`src/rtl/toy_pack.sv`:
```
// Shared types and defaults for the branch-predictor PC generator.
// Latency: n/a (types and constants only).
// Backpressure: n/a.
package toy_pack;

  typedef enum logic [1:0] {
    BOOT  = 2'd0,
    RUN   = 2'd1,
    STALL = 2'd2,
    HOLD  = 2'd3
  } pcgen_state_e;

  localparam logic [31:0] PCGEN_RESET_PC   = 32'h8000_0000;
  localparam int          PCGEN_CREDIT_NUM = 8;

  // Counter width able to hold every value 0..n inclusive.
  function automatic int credit_width(input int n);
    return $clog2(n + 1);
  endfunction

endpackage

```
`src/rtl/toy_bpu_pcgen_credit.sv`:
```
// Saturating up/down fetch-queue credit counter with zero/full flags.
// Latency: count updates one cycle after dec/inc; nxt_zero is combinational.
// Backpressure: dec at zero and inc at full are dropped (no wrap).
module toy_bpu_pcgen_credit
  import toy_pack::*;
#(
  parameter int CREDIT_NUM = PCGEN_CREDIT_NUM,
  parameter int CW         = credit_width(CREDIT_NUM)
) (
  input  logic clk,
  input  logic rst_n,
  input  logic dec,
  input  logic inc,
  output logic zero,
  output logic full,
  output logic nxt_zero
);

  localparam logic [CW-1:0] CNT_MAX = CW'(CREDIT_NUM);

  logic [CW-1:0] cnt_q;
  logic [CW-1:0] cnt_d;

  assign zero     = (cnt_q == '0);
  assign full     = (cnt_q == CNT_MAX);
  assign nxt_zero = (cnt_d == '0);

  // Next count: issue consumes, return frees; both together cancel out.
  always_comb begin
    cnt_d = cnt_q;
    if (dec && !inc && !zero) begin
      cnt_d = cnt_q - CW'(1);
    end else if (inc && !dec && !full) begin
      cnt_d = cnt_q + CW'(1);
    end
  end

  // Count register; reset refills the whole downstream queue.
  always_ff @(posedge clk or negedge rst_n) begin
    if (!rst_n) begin
      cnt_q <= CNT_MAX;
    end else begin
      cnt_q <= cnt_d;
    end
  end

endmodule

```
`src/rtl/toy_bpu_pcgen.sv`:
```
// Fetch PC generator: picks next PC from redirects / L0 BTB, issues under credits.
// Latency: zero-cycle issue from pc_q; redirects take effect the following cycle.
// Backpressure: credit-based; no issue when credits are 0, be_hold or any redirect.
module toy_bpu_pcgen
  import toy_pack::*;
#(
  parameter int                    ADDR_WIDTH = 32,
  parameter logic [ADDR_WIDTH-1:0] RESET_PC   = ADDR_WIDTH'(PCGEN_RESET_PC),
  parameter int                    CREDIT_NUM = PCGEN_CREDIT_NUM
) (
  input  logic                  clk,
  input  logic                  rst_n,
  input  logic                  be_redirect_vld,
  input  logic [ADDR_WIDTH-1:0] be_redirect_pc,
  input  logic                  bpdec_redirect_vld,
  input  logic [ADDR_WIDTH-1:0] bpdec_redirect_pc,
  input  logic                  be_hold,
  input  logic                  l0btb_nxt_vld,
  input  logic [ADDR_WIDTH-1:0] l0btb_nxt_pc,
  input  logic                  credit_return,
  output logic                  pcgen_vld,
  output logic [ADDR_WIDTH-1:0] pcgen_pc
);

  logic [ADDR_WIDTH-1:0] pc_q;
  logic [ADDR_WIDTH-1:0] pc_d;
  pcgen_state_e          state_q;
  pcgen_state_e          state_d;
  logic                  credit_zero;
  logic                  credit_full;
  logic                  credit_nxt_zero;

  toy_bpu_pcgen_credit #(
    .CREDIT_NUM (CREDIT_NUM)
  ) u_credit (
    .clk      (clk),
    .rst_n    (rst_n),
    .dec      (pcgen_vld),
    .inc      (credit_return),
    .zero     (credit_zero),
    .full     (credit_full),
    .nxt_zero (credit_nxt_zero)
  );

  assign pcgen_pc = pc_q;

  // Next PC priority: backend redirect, then decode override, then L0 BTB on issue.
  always_comb begin
    pc_d = pc_q;
    if (be_redirect_vld) begin
      pc_d = be_redirect_pc;
    end else if (bpdec_redirect_vld) begin
      pc_d = bpdec_redirect_pc;
    end else if (pcgen_vld && l0btb_nxt_vld) begin
      pc_d = l0btb_nxt_pc;
    end
  end

  // PC and state registers.
  always_ff @(posedge clk or negedge rst_n) begin
    if (!rst_n) begin
      pc_q    <= RESET_PC;
      state_q <= BOOT;
    end else begin
      pc_q    <= pc_d;
      state_q <= state_d;
    end
  end

  // Next state: hold dominates; otherwise track whether credits remain next cycle.
  always_comb begin
    state_d = state_q;
    case (state_q)
      BOOT:  state_d = RUN;
      RUN: begin
        if (be_hold)              state_d = HOLD;
        else if (credit_nxt_zero) state_d = STALL;
      end
      STALL: begin
        if (be_hold)               state_d = HOLD;
        else if (!credit_nxt_zero) state_d = RUN;
      end
      HOLD: begin
        if (!be_hold) state_d = credit_nxt_zero ? STALL : RUN;
      end
      default: state_d = BOOT;
    endcase
  end

  // Issue only in RUN with a credit and nothing steering the PC away this cycle.
  always_comb begin
    pcgen_vld = (state_q == RUN) && !credit_zero && !be_redirect_vld &&
                !bpdec_redirect_vld && !be_hold;
  end

`ifndef SYNTHESIS
  // A return into a full pool means the backend's slot accounting is broken.
  always @(posedge clk) begin
    if (rst_n) begin
      assert (!(credit_return && credit_full && !pcgen_vld))
        else $error("credit_return with credit pool already full");
    end
  end
`endif

endmodule

```
`config.mk`:
```
export PLATFORM = asap7
export DESIGN_NAME = toy_bpu_pcgen
export DESIGN_NICKNAME = d
export VERILOG_FILES = /design/src/rtl/toy_pack.sv /design/src/rtl/toy_bpu_pcgen_credit.sv /design/src/rtl/toy_bpu_pcgen.sv
export SDC_FILE = /design/constraint.sdc
export NUM_CORES = 1
export LEC_CHECK = 0
export BUFFER_PORTS_ARGS = -buffer_cell BUFx4_ASAP7_75t_R
export CORE_ASPECT_RATIO = 0.7
export CORE_MARGIN = 2.5
export CORE_UTILIZATION = 45
export CORNER = TC
export CTS_CLUSTER_SIZE = 30
export DETAILED_ROUTE_END_ITERATION = 8
export PLACE_DENSITY = 0.9
export SLEW_MARGIN = 20
export SYNTH_ARGS = -nofsm -noshare
export SYNTH_HDL_FRONTEND = slang
export SYNTH_SLANG_ARGS = --single-unit
```
`constraint.sdc`:
```
# times in ps, capacitances in fF
create_clock -name clk -period 228 [get_ports clk]
set_input_delay 34.2 -clock clk [delete_from_list [all_inputs] [get_ports clk]]
set_output_delay 34.2 -clock clk [all_outputs]
set_load 2 [all_outputs]
```
---- Word level (Yosys, flattened, before mapping) ----
Cells that the tools add are included.
cells by class
  add/subtract/negate cells ............... 2
  equal/unequal tests ..................... 7
  muxes and demuxes ....................... 12
  reductions and logical operators ........ 21
operators with widths
  kind                                                                   number
  32-bit 2-to-1 mux                                                      3
  2-bit 2-to-1 mux                                                       6
  1-bit logical AND                                                      9
  4-bit logical NOT                                                      2
  4-bit 2-to-1 mux                                                       2
  2-bit one-hot mux with 4 select lines                                  1
  1-bit logical NOT                                                      7
  3-bit inequality test, second input constant                           2
  4-bit by 1-bit adder with 4-bit output, second input constant          1
  2-bit equality test, second input constant                             2
  4-bit equality test, second input constant                             1
  4-bit by 1-bit subtractor with 4-bit output, second input constant     1
  3-bit AND reduction                                                    1
  3-bit nonzero test                                                     1
  2-bit by 1-bit equality test with 1-bit output, second input constant  1
  2-bit logical NOT                                                      1
  2-bit inequality test, second input constant                           1
word-level totals
  bits in registers ....................... 38
  bits of input ports ..................... 103
  output and inout port bits .............. 33
  logic and storage cells ................. 45

---- Longest topological paths before layout ----
Gate-level depths: netlist of run 1.
  depth in word-level cells ............... 15
  gate-level depth with buffers ........... 8
  depth with buffers taken out ............ 5

---- Hierarchy ----
From an unflattened synthesis of run 1, not the netlist that was laid out.
second synthesis, totals
  cell total of the unflattened synthesis .. 344
  area total of the unflattened synthesis .. 42.763 um^2
modules (own cells, without submodules)
  module                instances  cells an instance  area each (um^2)  sequential area each (um^2)
  toy_bpu_pcgen         1          297                36.989            12.889
  toy_bpu_pcgen_credit  1          47                 5.774             1.516

---- Worst setup path after synthesis of run 1 ----
OpenSTA, ideal clock, no wires.
  kind .................................... register to register
  start point ............................. register u_credit.cnt_q[0]
  end point ............................... register state_q[1]
  library setup time ...................... 18.9 ps
  arrival time ............................ 240.5 ps
  data required time ...................... 209.1 ps
  path slack .............................. -31.4 ps
  stages on the path, launching flop included .. 7
  path buffers ............................ 1
  clock period less this slack ............ 259.4 ps
  cell sequence ........................... DFFASRHQNx1 -> BUFx6f -> AND3x2 -> OR5x1 -> AO32x1 -> AOI211x1 -> AO22x2
on the way
  longest elaborated chain between the ends .. 15
  elaborated cells between the ends (all ways) .. 24
  those cells by class .................... add/sub: 2; eq/ne: 3; mux: 5; reduce/logical: 14
RTL lines
  element                                RTL line                                         text
  from (decl)                            toy_bpu_pcgen_credit.sv:21                       logic [CW-1:0] cnt_q;
  from (signal assigned)                 toy_bpu_pcgen_credit.sv:43                       cnt_q <= cnt_d;
  4-bit logical NOT                      toy_bpu_pcgen_credit.sv:24                       assign zero = (cnt_q == '0);
  1-bit logical NOT                      toy_bpu_pcgen_credit.sv:31, toy_bpu_pcgen.sv:92
  1-bit logical AND (3 in series)        toy_bpu_pcgen.sv:92                              pcgen_vld = (state_q == RUN) && !credit_zero && !be_redirect_vld &&
  1-bit logical AND                      toy_bpu_pcgen.sv:93                              !bpdec_redirect_vld && !be_hold;
  1-bit logical NOT                      toy_bpu_pcgen_credit.sv:33                       end else if (inc && !dec && !full) begin
  1-bit logical AND (2 in series)        toy_bpu_pcgen_credit.sv:33
  4-bit 2-to-1 mux                       toy_bpu_pcgen_credit.sv:33
  4-bit 2-to-1 mux *                     toy_bpu_pcgen_credit.sv:31                       if (dec && !inc && !zero) begin
  4-bit logical NOT *                    toy_bpu_pcgen_credit.sv:26                       assign nxt_zero = (cnt_d == '0);
  2-bit 2-to-1 mux (2 in series)         toy_bpu_pcgen.sv:84                              if (!be_hold) state_d = credit_nxt_zero ? STALL : RUN;
  2-bit one-hot mux with 4 select lines  toy_bpu_pcgen.sv:73                              case (state_q)
  to (signal assigned)                   toy_bpu_pcgen.sv:66                              state_q <= state_d;
  to (decl)                              toy_bpu_pcgen.sv:27                              pcgen_state_e state_q;
Every way passes the cells marked *; elsewhere a longest branch is shown, timed or not. The select of a mux whose other input is x is not followed.
A chain may end at the register's enable or synchronous reset.

---- Worst setup path in the final report of run 1 ----
  start point ............................. register u_credit.cnt_q[2]
  end point ............................... register pc_q[1] (netlist: pcgen_pc[1])
on the way
  longest elaborated chain between the ends .. 8
RTL lines
  element                              RTL line                    text
  4-bit logical NOT                    toy_bpu_pcgen_credit.sv:24
  1-bit logical NOT                    toy_bpu_pcgen.sv:92
  1-bit logical AND (3 in series)      toy_bpu_pcgen.sv:92
  1-bit logical AND                    toy_bpu_pcgen.sv:93
  1-bit logical AND                    toy_bpu_pcgen.sv:54         end else if (pcgen_vld && l0btb_nxt_vld) begin
  3-bit nonzero test (no source line)  n/a
  to (signal assigned)                 toy_bpu_pcgen.sv:65         pc_q <= pc_d;
  to (decl)                            toy_bpu_pcgen.sv:25         logic [ADDR_WIDTH-1:0] pc_q;
Every way passes these cells.

==> metrics.cfg, run 1 <==
[timing]
fin_ws_ps=-30.9
setup_tns_ps=-711
fmax_mhz=3860
finalHoldViolations=0
clock-skew-final_ps=3.80
timing.hold.ws_ps=1.98
slew_violations=0
relSlewSlack_pct=66.7
fin_crit_ps=259
post-route-period-util_pct=114
rsz0062_at_grt=yes
worst_pin_slew_ps=107
setup_viol=37

[floorplan]
rows=29
initial_core_util_pct=46.8
die_x_um=16.5
ioPinCount=136
dieArea_um2=216
core-area_um2=89.6
die_height_um=13.1

[clock_tree]
cts.path.max_buffers=2
root_buffer=BUFx4
cts_max_level=2
clock-sinks=38
clkSlewWorstSetupHoldPaths_ps=23
clkLatencyLatePin_ps=56
cts_tree=done
numCtsBuffers=5

[final_layout]
drive_gt1_share_pct=44.3
areaGrowthSynthToFinish_pct=50.5
layoutNonFillerInstCount=615
stdcell_area_um2=63.1
num_antenna_cells=0
fillers=478
final_nets=659

[power_and_ir_drop]
power_density_nw_per_um2=11900
leakagePower_uw=0.0506
ir_worst_vdd_mv=3.01

[drt]
m3_length_um=502
route.detailed.drc=0
wl_m2_um=421
routedWlPerCell_um=2.00
ant_nets=0
via_per_inst=6.09
dr_wl_m4_um=200
drtIter0Drc=98
wl_um=1230
firstDrtPassIters=3
num_vias=3745

[critical_path]
reg2reg_from=u_credit.cnt_q[2]
endpoint_kind=flop
crit_path_max_incr_delay_ps=62
critPathRequiredTime_ps=266
crit_path_cell_trace=AND3x2 -> NAND2x1 -> BUFx3 -> AO31x2 -> BUFx24 -> NOR2x1 -> AO21x1
cp-start-kind=flop
crit_fanout=17
slowest_stage=DFFASRHQNx1
timing_worst_setup_path_type=flop to flop
worst_r2r_path_depth=7
critical_path.startpoint=u_credit.cnt_q[2]
cp_data_arrival_time_ps=297
r2r_slack_ps=-31
cp-endpoint=pcgen_pc[1]
r2r-end=pcgen_pc[1]

[placed_design]
placed_cells_incl_taps=599
gp_congestion=0.555
place_ws_ps=-18.3
portBuffers=135
dp_hpwl_um=1040
dpl_cell_area_um2=60.8

[outcome]
status=complete, but fails checks
violations=negative setup slack

[yosys]
syn_inst=368
synthesis.area_um2=41.9
synth_ff_type=DFFASRHQNx1
async_flop_share_pct=100
ys_seq_area_share_pct=34.4
synth.most_common_cell=INVx1
synth_cell_types=33
yosys-top-cells-area=DFFASRHQNx1, NOR2x1, AO21x1, OA21x2, NAND2x1
yosysWarnings=1
syn_area_per_cell_um2=0.114
synth_seq_cells=38
netlist.area_leader.share_pct=34.4
ys_top_cells_by_count=INVx1, NOR2x1, AO21x1
yosysTopAreaCell=DFFASRHQNx1

[flow_run]
maxCapViolations=0

[min_path]
hold_path.class=input pin to async pin

[global_route]
gr-total-overflow=0
grt_pass1_vias=3530
grt_usage_pct=6.69
grt_max_degree=39
grt_pass1_wl_um=1820

[layout by cell type (no fill, tap or decap), types with 3 or more instances in the layout]
cell | netlist | layout
DFFASRHQNx1 | 38 | 38
NOR2x1 | 68 | 47
BUFx6f | 5 | 4
AND3x1 | 4 | 3
TIEHIx1 | 1 | 38
BUFx3 | 2 | 25
AO21x1 | 65 | 65
BUFx4 | 0 | 139
OA21x2 | 34 | 34
INVx1 | 70 | 70
NOR2x2 | 0 | 21
NAND2x1 | 36 | 35
[where the power goes]
| part | switching [uW] | internal [uW] |
|---|---|---|
| clock network | 62.6 | 76.8 |
| logic | 172 | 211 |
| registers | 28.0 | 201 |
| total | 262 | 489 |
[critical path: cells and delay by family (launching register included)]
kind                   cells  cell delay (ps)
buffers and inverters      2               56
DFF                        1               62
AOI/OAI and AO/OA          2               50
and+or+nand+nor            3               62
[worst min-delay path by stage]
| stage | start | end | depth (start not counted) |
|---|---|---|---|
| CTS | rst_n | pcgen_pc[6] | 2 |
| finish | rst_n | pcgen_pc[6] | 2 |
| floorplan | rst_n | pcgen_pc[31] | 0 |
| global placement | rst_n | pcgen_pc[4] | 1 |
| detailed placement | rst_n | pcgen_pc[6] | 1 |
| global route | rst_n | pcgen_pc[6] | 2 |
[final cells by class]
cell class | instances | area [um^2] | area share, %
Multi-Input combinational cell | 235 | 23.6 | 37.5
Timing Repair Buffer | 168 | 17.7 | 28.0
Sequential cell | 38 | 14.4 | 22.8
Inverter | 70 | 3.06 | 4.85
Tap cell | 58 | 1.69 | 2.68
Tie cell | 38 | 1.66 | 2.63
Clock buffer | 8 | 0.962 | 1.53
[timing repair]
action                                 in CTS  in global routing
gates cloned                                1                  1
pin swaps                                   4                  1
setup buffers                               5                  2
gates resized for setup                     5                  7
endpoints found under the hold margin      36                  0
hold buffers                                1                  0
setup endpoints to repair                  37                 38
[registers in the layout (all words and copies together) (netlist names)]
name,count
pcgen_pc,32
u_credit.cnt_q,4
state_q,2
[metrics by stage]
| stage | util, % | total power (uW) |
|---|---|---|
| after floorplan | - | 466 |
| after global placement | 67.8 | 582 |
| after detailed placement | 67.8 | 590 |
| after CTS | 69.7 | 745 |
| after global routing | 70.4 | 778 |
| final | 70.4 | 751 |
[metal layers]
metal  part of all wire [%]  GRT usage (%)  vias to the layer above
M3                       41           11.8                      273
M7                        0              0                        -
M5                      8.7           3.30                        0
M6                        0              0                        0
M4                       16           4.96                       78
M1                        -              -                     1494
M2                       34           13.0                     1900
[cells by family after synthesis]
kind of cell / after synthesis / synth area share (%)
and+or+nand+nor: 121 / 25.7
AOI/OAI and AO/OA: 113 / 27.0
other: 1 / 0.104
xor gates and xnor gates: 1 / 0.383
DFF: 38 / 34.4
buffers and inverters: 94 / 12.5
Note: power is estimated with default switching activity, not from simulation.
==> run 2, diff against run 1 <==
- CORE_UTILIZATION: 45 -> 54
- PLACE_DENSITY: 0.9 -> 0.95
- clock period: 228 -> 307 ps (I/O delays scaled with it)
==> run 2 against run 1 <==
  * Die area shrank 11%
  * Register-to-register slack gained 57 ps
  * Highest routed layer unchanged
  * The flow now finishes without violations
  * Critical path type is now flop to output pin
  * Global-route usage rose by 0.51 points
  * Worst setup slack improved by 41 ps
  * Clock skew up 0.75 ps
  * Sequential share of layout area rose by 1.9 points
  * Power shrank 33%
  * Largest cell class unchanged
  * Critical endpoint is now pcgen_vld
  * Critical path depth shrank 3
  * Cell count down 5.0%
==> metrics.cfg, run 2 (synthesis results as in run 1) <==
[clock_tree]
root_buffer=BUFx2  ; was BUFx4
cts_max_level=2  ; unchanged
clock-sinks=38  ; unchanged
clkSlewWorstSetupHoldPaths_ps=36  ; was 23 ps
cts_tree=done  ; unchanged
clkLatencyLatePin_ps=53  ; was 56 ps
numCtsBuffers=5  ; unchanged
cts.path.max_buffers=2  ; unchanged

[drt]
route.detailed.drc=0  ; unchanged
routedWlPerCell_um=1.99  ; was 2.00 um
wl_um=1160  ; was 1230 um
via_per_inst=6.18  ; was 6.09
drtIter0Drc=86  ; was 98
num_vias=3610  ; was 3745
firstDrtPassIters=4  ; was 3
ant_nets=0  ; unchanged

[global_route]
grt_pass1_wl_um=1770  ; was 1820 um
grt_pass1_vias=3457  ; was 3530
grt_usage_pct=7.20  ; was 6.69%
gr-total-overflow=0  ; unchanged
grt_max_degree=65  ; was 39

[critical_path]
cp-start-kind=flop  ; unchanged
crit_fanout=5  ; was 17
timing_worst_setup_path_type=flop to output pin  ; was flop to flop
crit_path_max_incr_delay_ps=83  ; was 62 ps
crit_path_cell_trace=NOR2x1 -> AND3x1 -> AND2x2 -> BUFx4  ; was AND3x2 -> NAND2x1 -> BUFx3 -> AO31x2 -> BUFx24 -> NOR2x1 -> AO21x1
cp_data_arrival_time_ps=251  ; was 297 ps
endpoint_kind=output pin  ; was flop
critPathRequiredTime_ps=261  ; was 266 ps
slowest_stage=DFFASRHQNx1  ; unchanged

[final_layout]
layoutNonFillerInstCount=584  ; was 615
num_antenna_cells=0  ; unchanged
most-common-layout-cells=BUFx4, INVx1, NOR2x1, AO21x1  ; was BUFx4, INVx1, AO21x1, NOR2x1
final_common_cell=BUFx4  ; unchanged
areaGrowthSynthToFinish_pct=38.9  ; was 50.5%
largest_reg_flops=32  ; unchanged
final_nets=634  ; was 659
drive_gt1_share_pct=37.2  ; was 44.3%

[timing]
fmax_mhz=3370
fin_crit_ps=297
post-route-period-util_pct=96.8
slew_violations=0  ; unchanged
rsz0062_at_grt=no  ; was yes
clock-skew-final_ps=4.55  ; was 3.80 ps
worst_pin_slew_ps=209  ; was 107 ps
relSlewSlack_pct=34.6  ; was 66.7%
setup_viol=0  ; was 37
finalHoldViolations=0  ; unchanged
setup_tns_ps=0  ; was -711 ps

[min_path]
hold_path.class=input pin to async pin  ; unchanged

[floorplan]
ioPinCount=136  ; unchanged
rows=26  ; was 29
die_x_um=15.5  ; was 16.5 um
core-area_um2=73.5  ; was 89.6 um^2
dieArea_um2=192  ; was 216 um^2
die_height_um=12.4  ; was 13.1 um
initial_core_util_pct=57.0  ; was 46.8%

[flow_run]
maxCapViolations=0  ; unchanged

[power_and_ir_drop]
p_total_uw=500  ; was 751 uW
ir_worst_vdd_mv=3.98  ; was 3.01 mV
leakagePower_uw=0.0436  ; was 0.0506 uW
power_density_nw_per_um2=8590  ; was 11900 nW/um^2

[placed_design]
portBuffers=135  ; unchanged
dp_hpwl_um=1000  ; was 1040 um
gp_congestion=0.526  ; was 0.555
placed_cells_incl_taps=575  ; was 599

[outcome]
status=complete, no violations  ; was complete, but fails checks

## run 2: cell count changes in the layout (fill, tap and decap cells not counted), moves of 3 or more
cell / before / now
BUFx3: 25 / 6
BUFx6f: 4 / 1
BUFx2: 2 / 6
BUFx4: 139 / 135
NOR2x2: 21 / 0
NOR2x1: 47 / 68
## run 2: area by class of cell
type	count	area, um^2
multi-input cells	235	22.2
fillers	376	15.3
repair buffers	143	14.5
flip-flops and latches	38	14.4
inverters	70	3.06
tie cells	38	1.66
well taps	52	1.52
clock buffers	7	0.773
clock inverters	1	0.0729
## run 2: path summary, 6_finish.rpt
check	startpoint	to	slack, ps	cells after the start
setup reg to reg	u_credit.cnt_q[2]	state_q[1]	26	5
hold reg to reg	pcgen_pc[3]	pcgen_pc[3]	75	2
min in group clk	be_hold	state_q[1]	20	2
setup / recovery	state_q[0]	pcgen_vld	10	4
max in group asynchronous	rst_n	u_credit.cnt_q[3]	230	2
hold / removal	rst_n	pcgen_pc[13]	13	2
## run 2: routing by layer
metal  global-route usage (%)  vias to the layer above  part of all wire, %  routed length, um
M2                       12.7                     1820                   31                355
M7                          0                        -                    0                  0
M4                       8.00                       54                   24                274
M5                       3.28                        0                  7.1                 83
M1                          -                     1444                    -                  -
M6                          0                        0                    0                  0
M3                       12.0                      292                   39                449
## run 2: worst max-delay path, delay by kind of cell (launching register included)
| kind | cells | cell delay [ps] |
|---|---|---|
| flip-flops | 1 | 83 |
| AND/OR/NAND/NOR | 3 | 89 |
| buffers and inverters | 1 | 24 |
## run 2: report_power, final
group / internal [uW] / switching [uW] / total, uW
Sequential: 149 / 24.8 / 174
Clock: 45.1 / 49.2 / 94.4
Combinational: 125 / 107 / 232
Total: 319 / 181 / 500
## run 2: through the flow
stage | area, um^2 | hold WS [ps] | setup slack (ps) | utilization, %
after global routing | 58.2 | 11.3 | 2.08 | 79.2
after CTS | 58.2 | 0.596 | 10.6 | 79.1
final | 58.2 | 13.3 | 9.83 | 79.2
after floorplan | 43.5 | 19.4 | 47.6 | -
after global placement | 57.3 | 67.1 | 43.9 | 77.9
after detailed placement | 57.3 | 66.6 | 36.6 | 77.9
## run 2: what timing repair did
| action | 4_1_cts | 5_1_grt |
|---|---|---|
| hold buffers | 0 | 1 |
| gates resized for setup | 0 | 0 |
| setup buffers | 0 | 0 |
| endpoints found under the hold margin | 0 | 6 |
==> run 3, diff against run 2 <==
- CTS_BUF_LIST: not set -> BUFx16f_ASAP7_75t_R
- SYNTH_HIERARCHICAL: not set -> 1
- SYNTH_MINIMUM_KEEP_SIZE: not set -> 0
==> run 3 against run 2 <==
  * The flow now finishes with violations (negative setup slack)
  * Flip-flop and latch count stayed put
  * Hold slack better by 4.2 ps
  * Register-to-register slack worse by 27 ps
  * Fmax is 3.5% lower
  * Clock skew is 1.0 ps lower
  * Routed wire length is 4.0% higher
  * Critical path type unchanged
  * Critical endpoint unchanged
  * Largest power group unchanged
  * Highest routed layer unchanged
==> metrics.cfg, run 3 <==
[outcome]
status=complete, but fails checks  ; was complete, no violations
violations=negative setup slack

[timing]
post-route-period-util_pct=100  ; was 96.8%
fmax_mhz=3250  ; was 3370 MHz
slew_violations=0  ; unchanged
finalHoldViolations=0  ; unchanged
fin_ws_ps=-0.957  ; was 9.83 ps
fin_crit_ps=308  ; was 297 ps
relSlewSlack_pct=65.0  ; was 34.6%
worst_pin_slew_ps=112  ; was 209 ps
setup_viol=2  ; was 0
clock-skew-final_ps=3.56  ; was 4.55 ps
timing.hold.ws_ps=17.5  ; was 13.3 ps
rsz0062_at_grt=yes  ; was no
setup_tns_ps=-1.29  ; was 0 ps

[floorplan]
ioPinCount=136  ; unchanged
die_x_um=15.6  ; was 15.5 um
initial_core_util_pct=57.6  ; was 57.0%
die_height_um=12.4  ; about the same
dieArea_um2=195  ; was 192 um^2
core-area_um2=74.3  ; was 73.5 um^2
rows=26  ; unchanged

[yosys]
synth.most_common_cell=AO21x1  ; was INVx1
synth_seq_cells=38  ; unchanged
yosysWarnings=33  ; was 1
synth_ff_type=DFFASRHQNx1  ; unchanged
syn_area_per_cell_um2=0.124  ; was 0.114 um^2
syn_inst=344  ; was 368
yosys-top-cells-area=DFFASRHQNx1, AO21x1, AND2x2, AO22x2, AOI21x1  ; was DFFASRHQNx1, NOR2x1, AO21x1, OA21x2, NAND2x1
yosysTopAreaCell=DFFASRHQNx1  ; unchanged
ys_top_cells_by_count=AO21x1, AND2x2, INVx1  ; was INVx1, NOR2x1, AO21x1
synthesis.area_um2=42.8  ; was 41.9 um^2
async_flop_share_pct=100  ; unchanged
synth_cell_types=33  ; unchanged
netlist.area_leader.share_pct=33.7  ; was 34.4%
ys_seq_area_share_pct=33.7  ; was 34.4%

[critical_path]
critPathRequiredTime_ps=261  ; about the same
crit_path_max_incr_delay_ps=62  ; was 83 ps
cp_data_arrival_time_ps=262  ; was 251 ps
endpoint_kind=output pin  ; unchanged
timing_worst_setup_path_type=flop to output pin  ; unchanged
cp-start-kind=flop  ; unchanged
crit_fanout=7  ; was 5
slowest_stage=DFFASRHQNx1  ; unchanged
crit_path_cell_trace=AND2x4 -> AND3x1 -> OR4x1 -> OR3x1 -> INVx2 -> BUFx6f  ; was NOR2x1 -> AND3x1 -> AND2x2 -> BUFx4
critPathTopFamily=simple AND/OR/NAND/NOR gates  ; unchanged
worst-path-buf-inv=2  ; was 1

[global_route]
grt_pass1_vias=3467  ; was 3457
grt_max_degree=66  ; was 65
grt_usage_pct=7.36  ; was 7.20%
gr-total-overflow=0  ; unchanged
grt_pass1_wl_um=1810  ; was 1770 um

[clock_tree]
clock-sinks=38  ; unchanged
ctsHoldBuffers=0  ; unchanged
root_buffer=BUFx16f  ; was BUFx2
numCtsBuffers=5  ; unchanged
clkLatencyLatePin_ps=41  ; was 53 ps
clkSlewWorstSetupHoldPaths_ps=11  ; was 36 ps
cts_max_level=2  ; unchanged
cts.path.max_buffers=2  ; unchanged
cts_tree=done  ; unchanged

[drt]
ant_nets=0  ; unchanged
drtIter0Drc=196  ; was 86
firstDrtPassIters=3  ; was 4
routedWlPerCell_um=2.17  ; was 1.99 um
via_per_inst=6.59  ; was 6.18
num_vias=3678  ; was 3610
route.detailed.drc=0  ; unchanged
wl_um=1210  ; was 1160 um

[placed_design]
portBuffers=135  ; unchanged
gp_congestion=0.582  ; was 0.526
place_ws_ps=-5.32  ; was 36.6 ps
dp_hpwl_um=990  ; was 1000 um

[power_and_ir_drop]
power_density_nw_per_um2=9670  ; was 8590 nW/um^2
ir_worst_vdd_mv=4.85  ; was 3.98 mV
p_total_uw=584  ; was 500 uW
leakagePower_uw=0.0485  ; was 0.0436 uW

[final_layout]
most-common-layout-cells=BUFx4, AO21x1, AND2x2, INVx1  ; was BUFx4, INVx1, NOR2x1, AO21x1
final_nets=608  ; was 634
final_common_cell=BUFx4  ; unchanged
largest_reg_flops=32  ; unchanged
areaGrowthSynthToFinish_pct=41.2  ; was 38.9%
num_antenna_cells=0  ; unchanged
drive_gt1_share_pct=52.4  ; was 37.2%

[min_path]
hold_path.class=input pin to async pin  ; unchanged

[flow_run]
maxCapViolations=0  ; unchanged

run 3: path summary, 6_finish.rpt:
check                                  start            to  depth (start not counted)  slack [ps]
min in group clk           be_redirect_pc[4]   pcgen_pc[4]                          2          34
max in group asynchronous              rst_n  pcgen_pc[31]                          1         223
min reg2reg                       state_q[1]    state_q[0]                          2          76
min                                    rst_n   pcgen_pc[5]                          1          17
max                        u_credit/cnt_q[2]     pcgen_vld                          6          -1
max reg2reg                u_credit/cnt_q[2]    state_q[0]                          9        -0.3
run 3: metal layers:
metal | part of all wire, % | GRT usage (%) | wire length, um | vias to the layer above
M4 | 20 | 6.19 | 240 | 78
M1 | - | - | - | 1444
M6 | 0 | 0 | 0 | 0
M5 | 10 | 4.26 | 125 | 0
M2 | 31 | 14.0 | 371 | 1847
M3 | 39 | 12.2 | 471 | 309
M7 | 0 | 0 | 0 | -
run 3: through the flow:
step	util (%)	std cells	area [um^2]
2_1_floorplan	-	380	44.4
3_3_place_gp	78.3	547	58.2
3_5_place_dp	78.3	547	58.2
4_1_cts	81.0	557	60.2
5_1_grt	81.3	558	60.4
6_report	81.3	558	60.4
run 3: layout make-up:
type | count | area, um^2
clock buffer | 5 | 1.60
multi-input combinational | 229 | 23.6
clock inverter | 3 | 0.160
fill | 382 | 13.9
sequential | 38 | 14.4
inverter | 44 | 2.01
tie | 38 | 1.66
tap | 52 | 1.52
timing repair buffer | 149 | 15.4
run 3: what timing repair did:
item | 4_1_cts | 5_1_grt
setup buffers | 2 | 1
endpoints found under the setup margin | 2 | 6
gates resized for setup | 2 | 5
pin swaps | 3 | 2
run 3: cell families (layout without fill, tap and decap cells):
family / count (synthesis) / after routing / share of synthesized area (%)
flip-flops: 38 / 38 / 33.7
buffers and inverters: 75 / 201 / 10.8
AO/OA/AOI/OAI: 141 / 141 / 36.4
AND/OR/NAND/NOR: 86 / 86 / 18.1
adder cells (fa/ha/maj): 1 / 1 / 0.307
other: 2 / 38 / 0.205
XOR/XNOR: 1 / 1 / 0.375
run 3: where the power goes:
part           leakage [uW]  internal, uW  switching [uW]  total (uW)
clock               0.00269           114            59.1         174
sequential          0.00674           149            12.2         161
combinational        0.0390           139             110         249
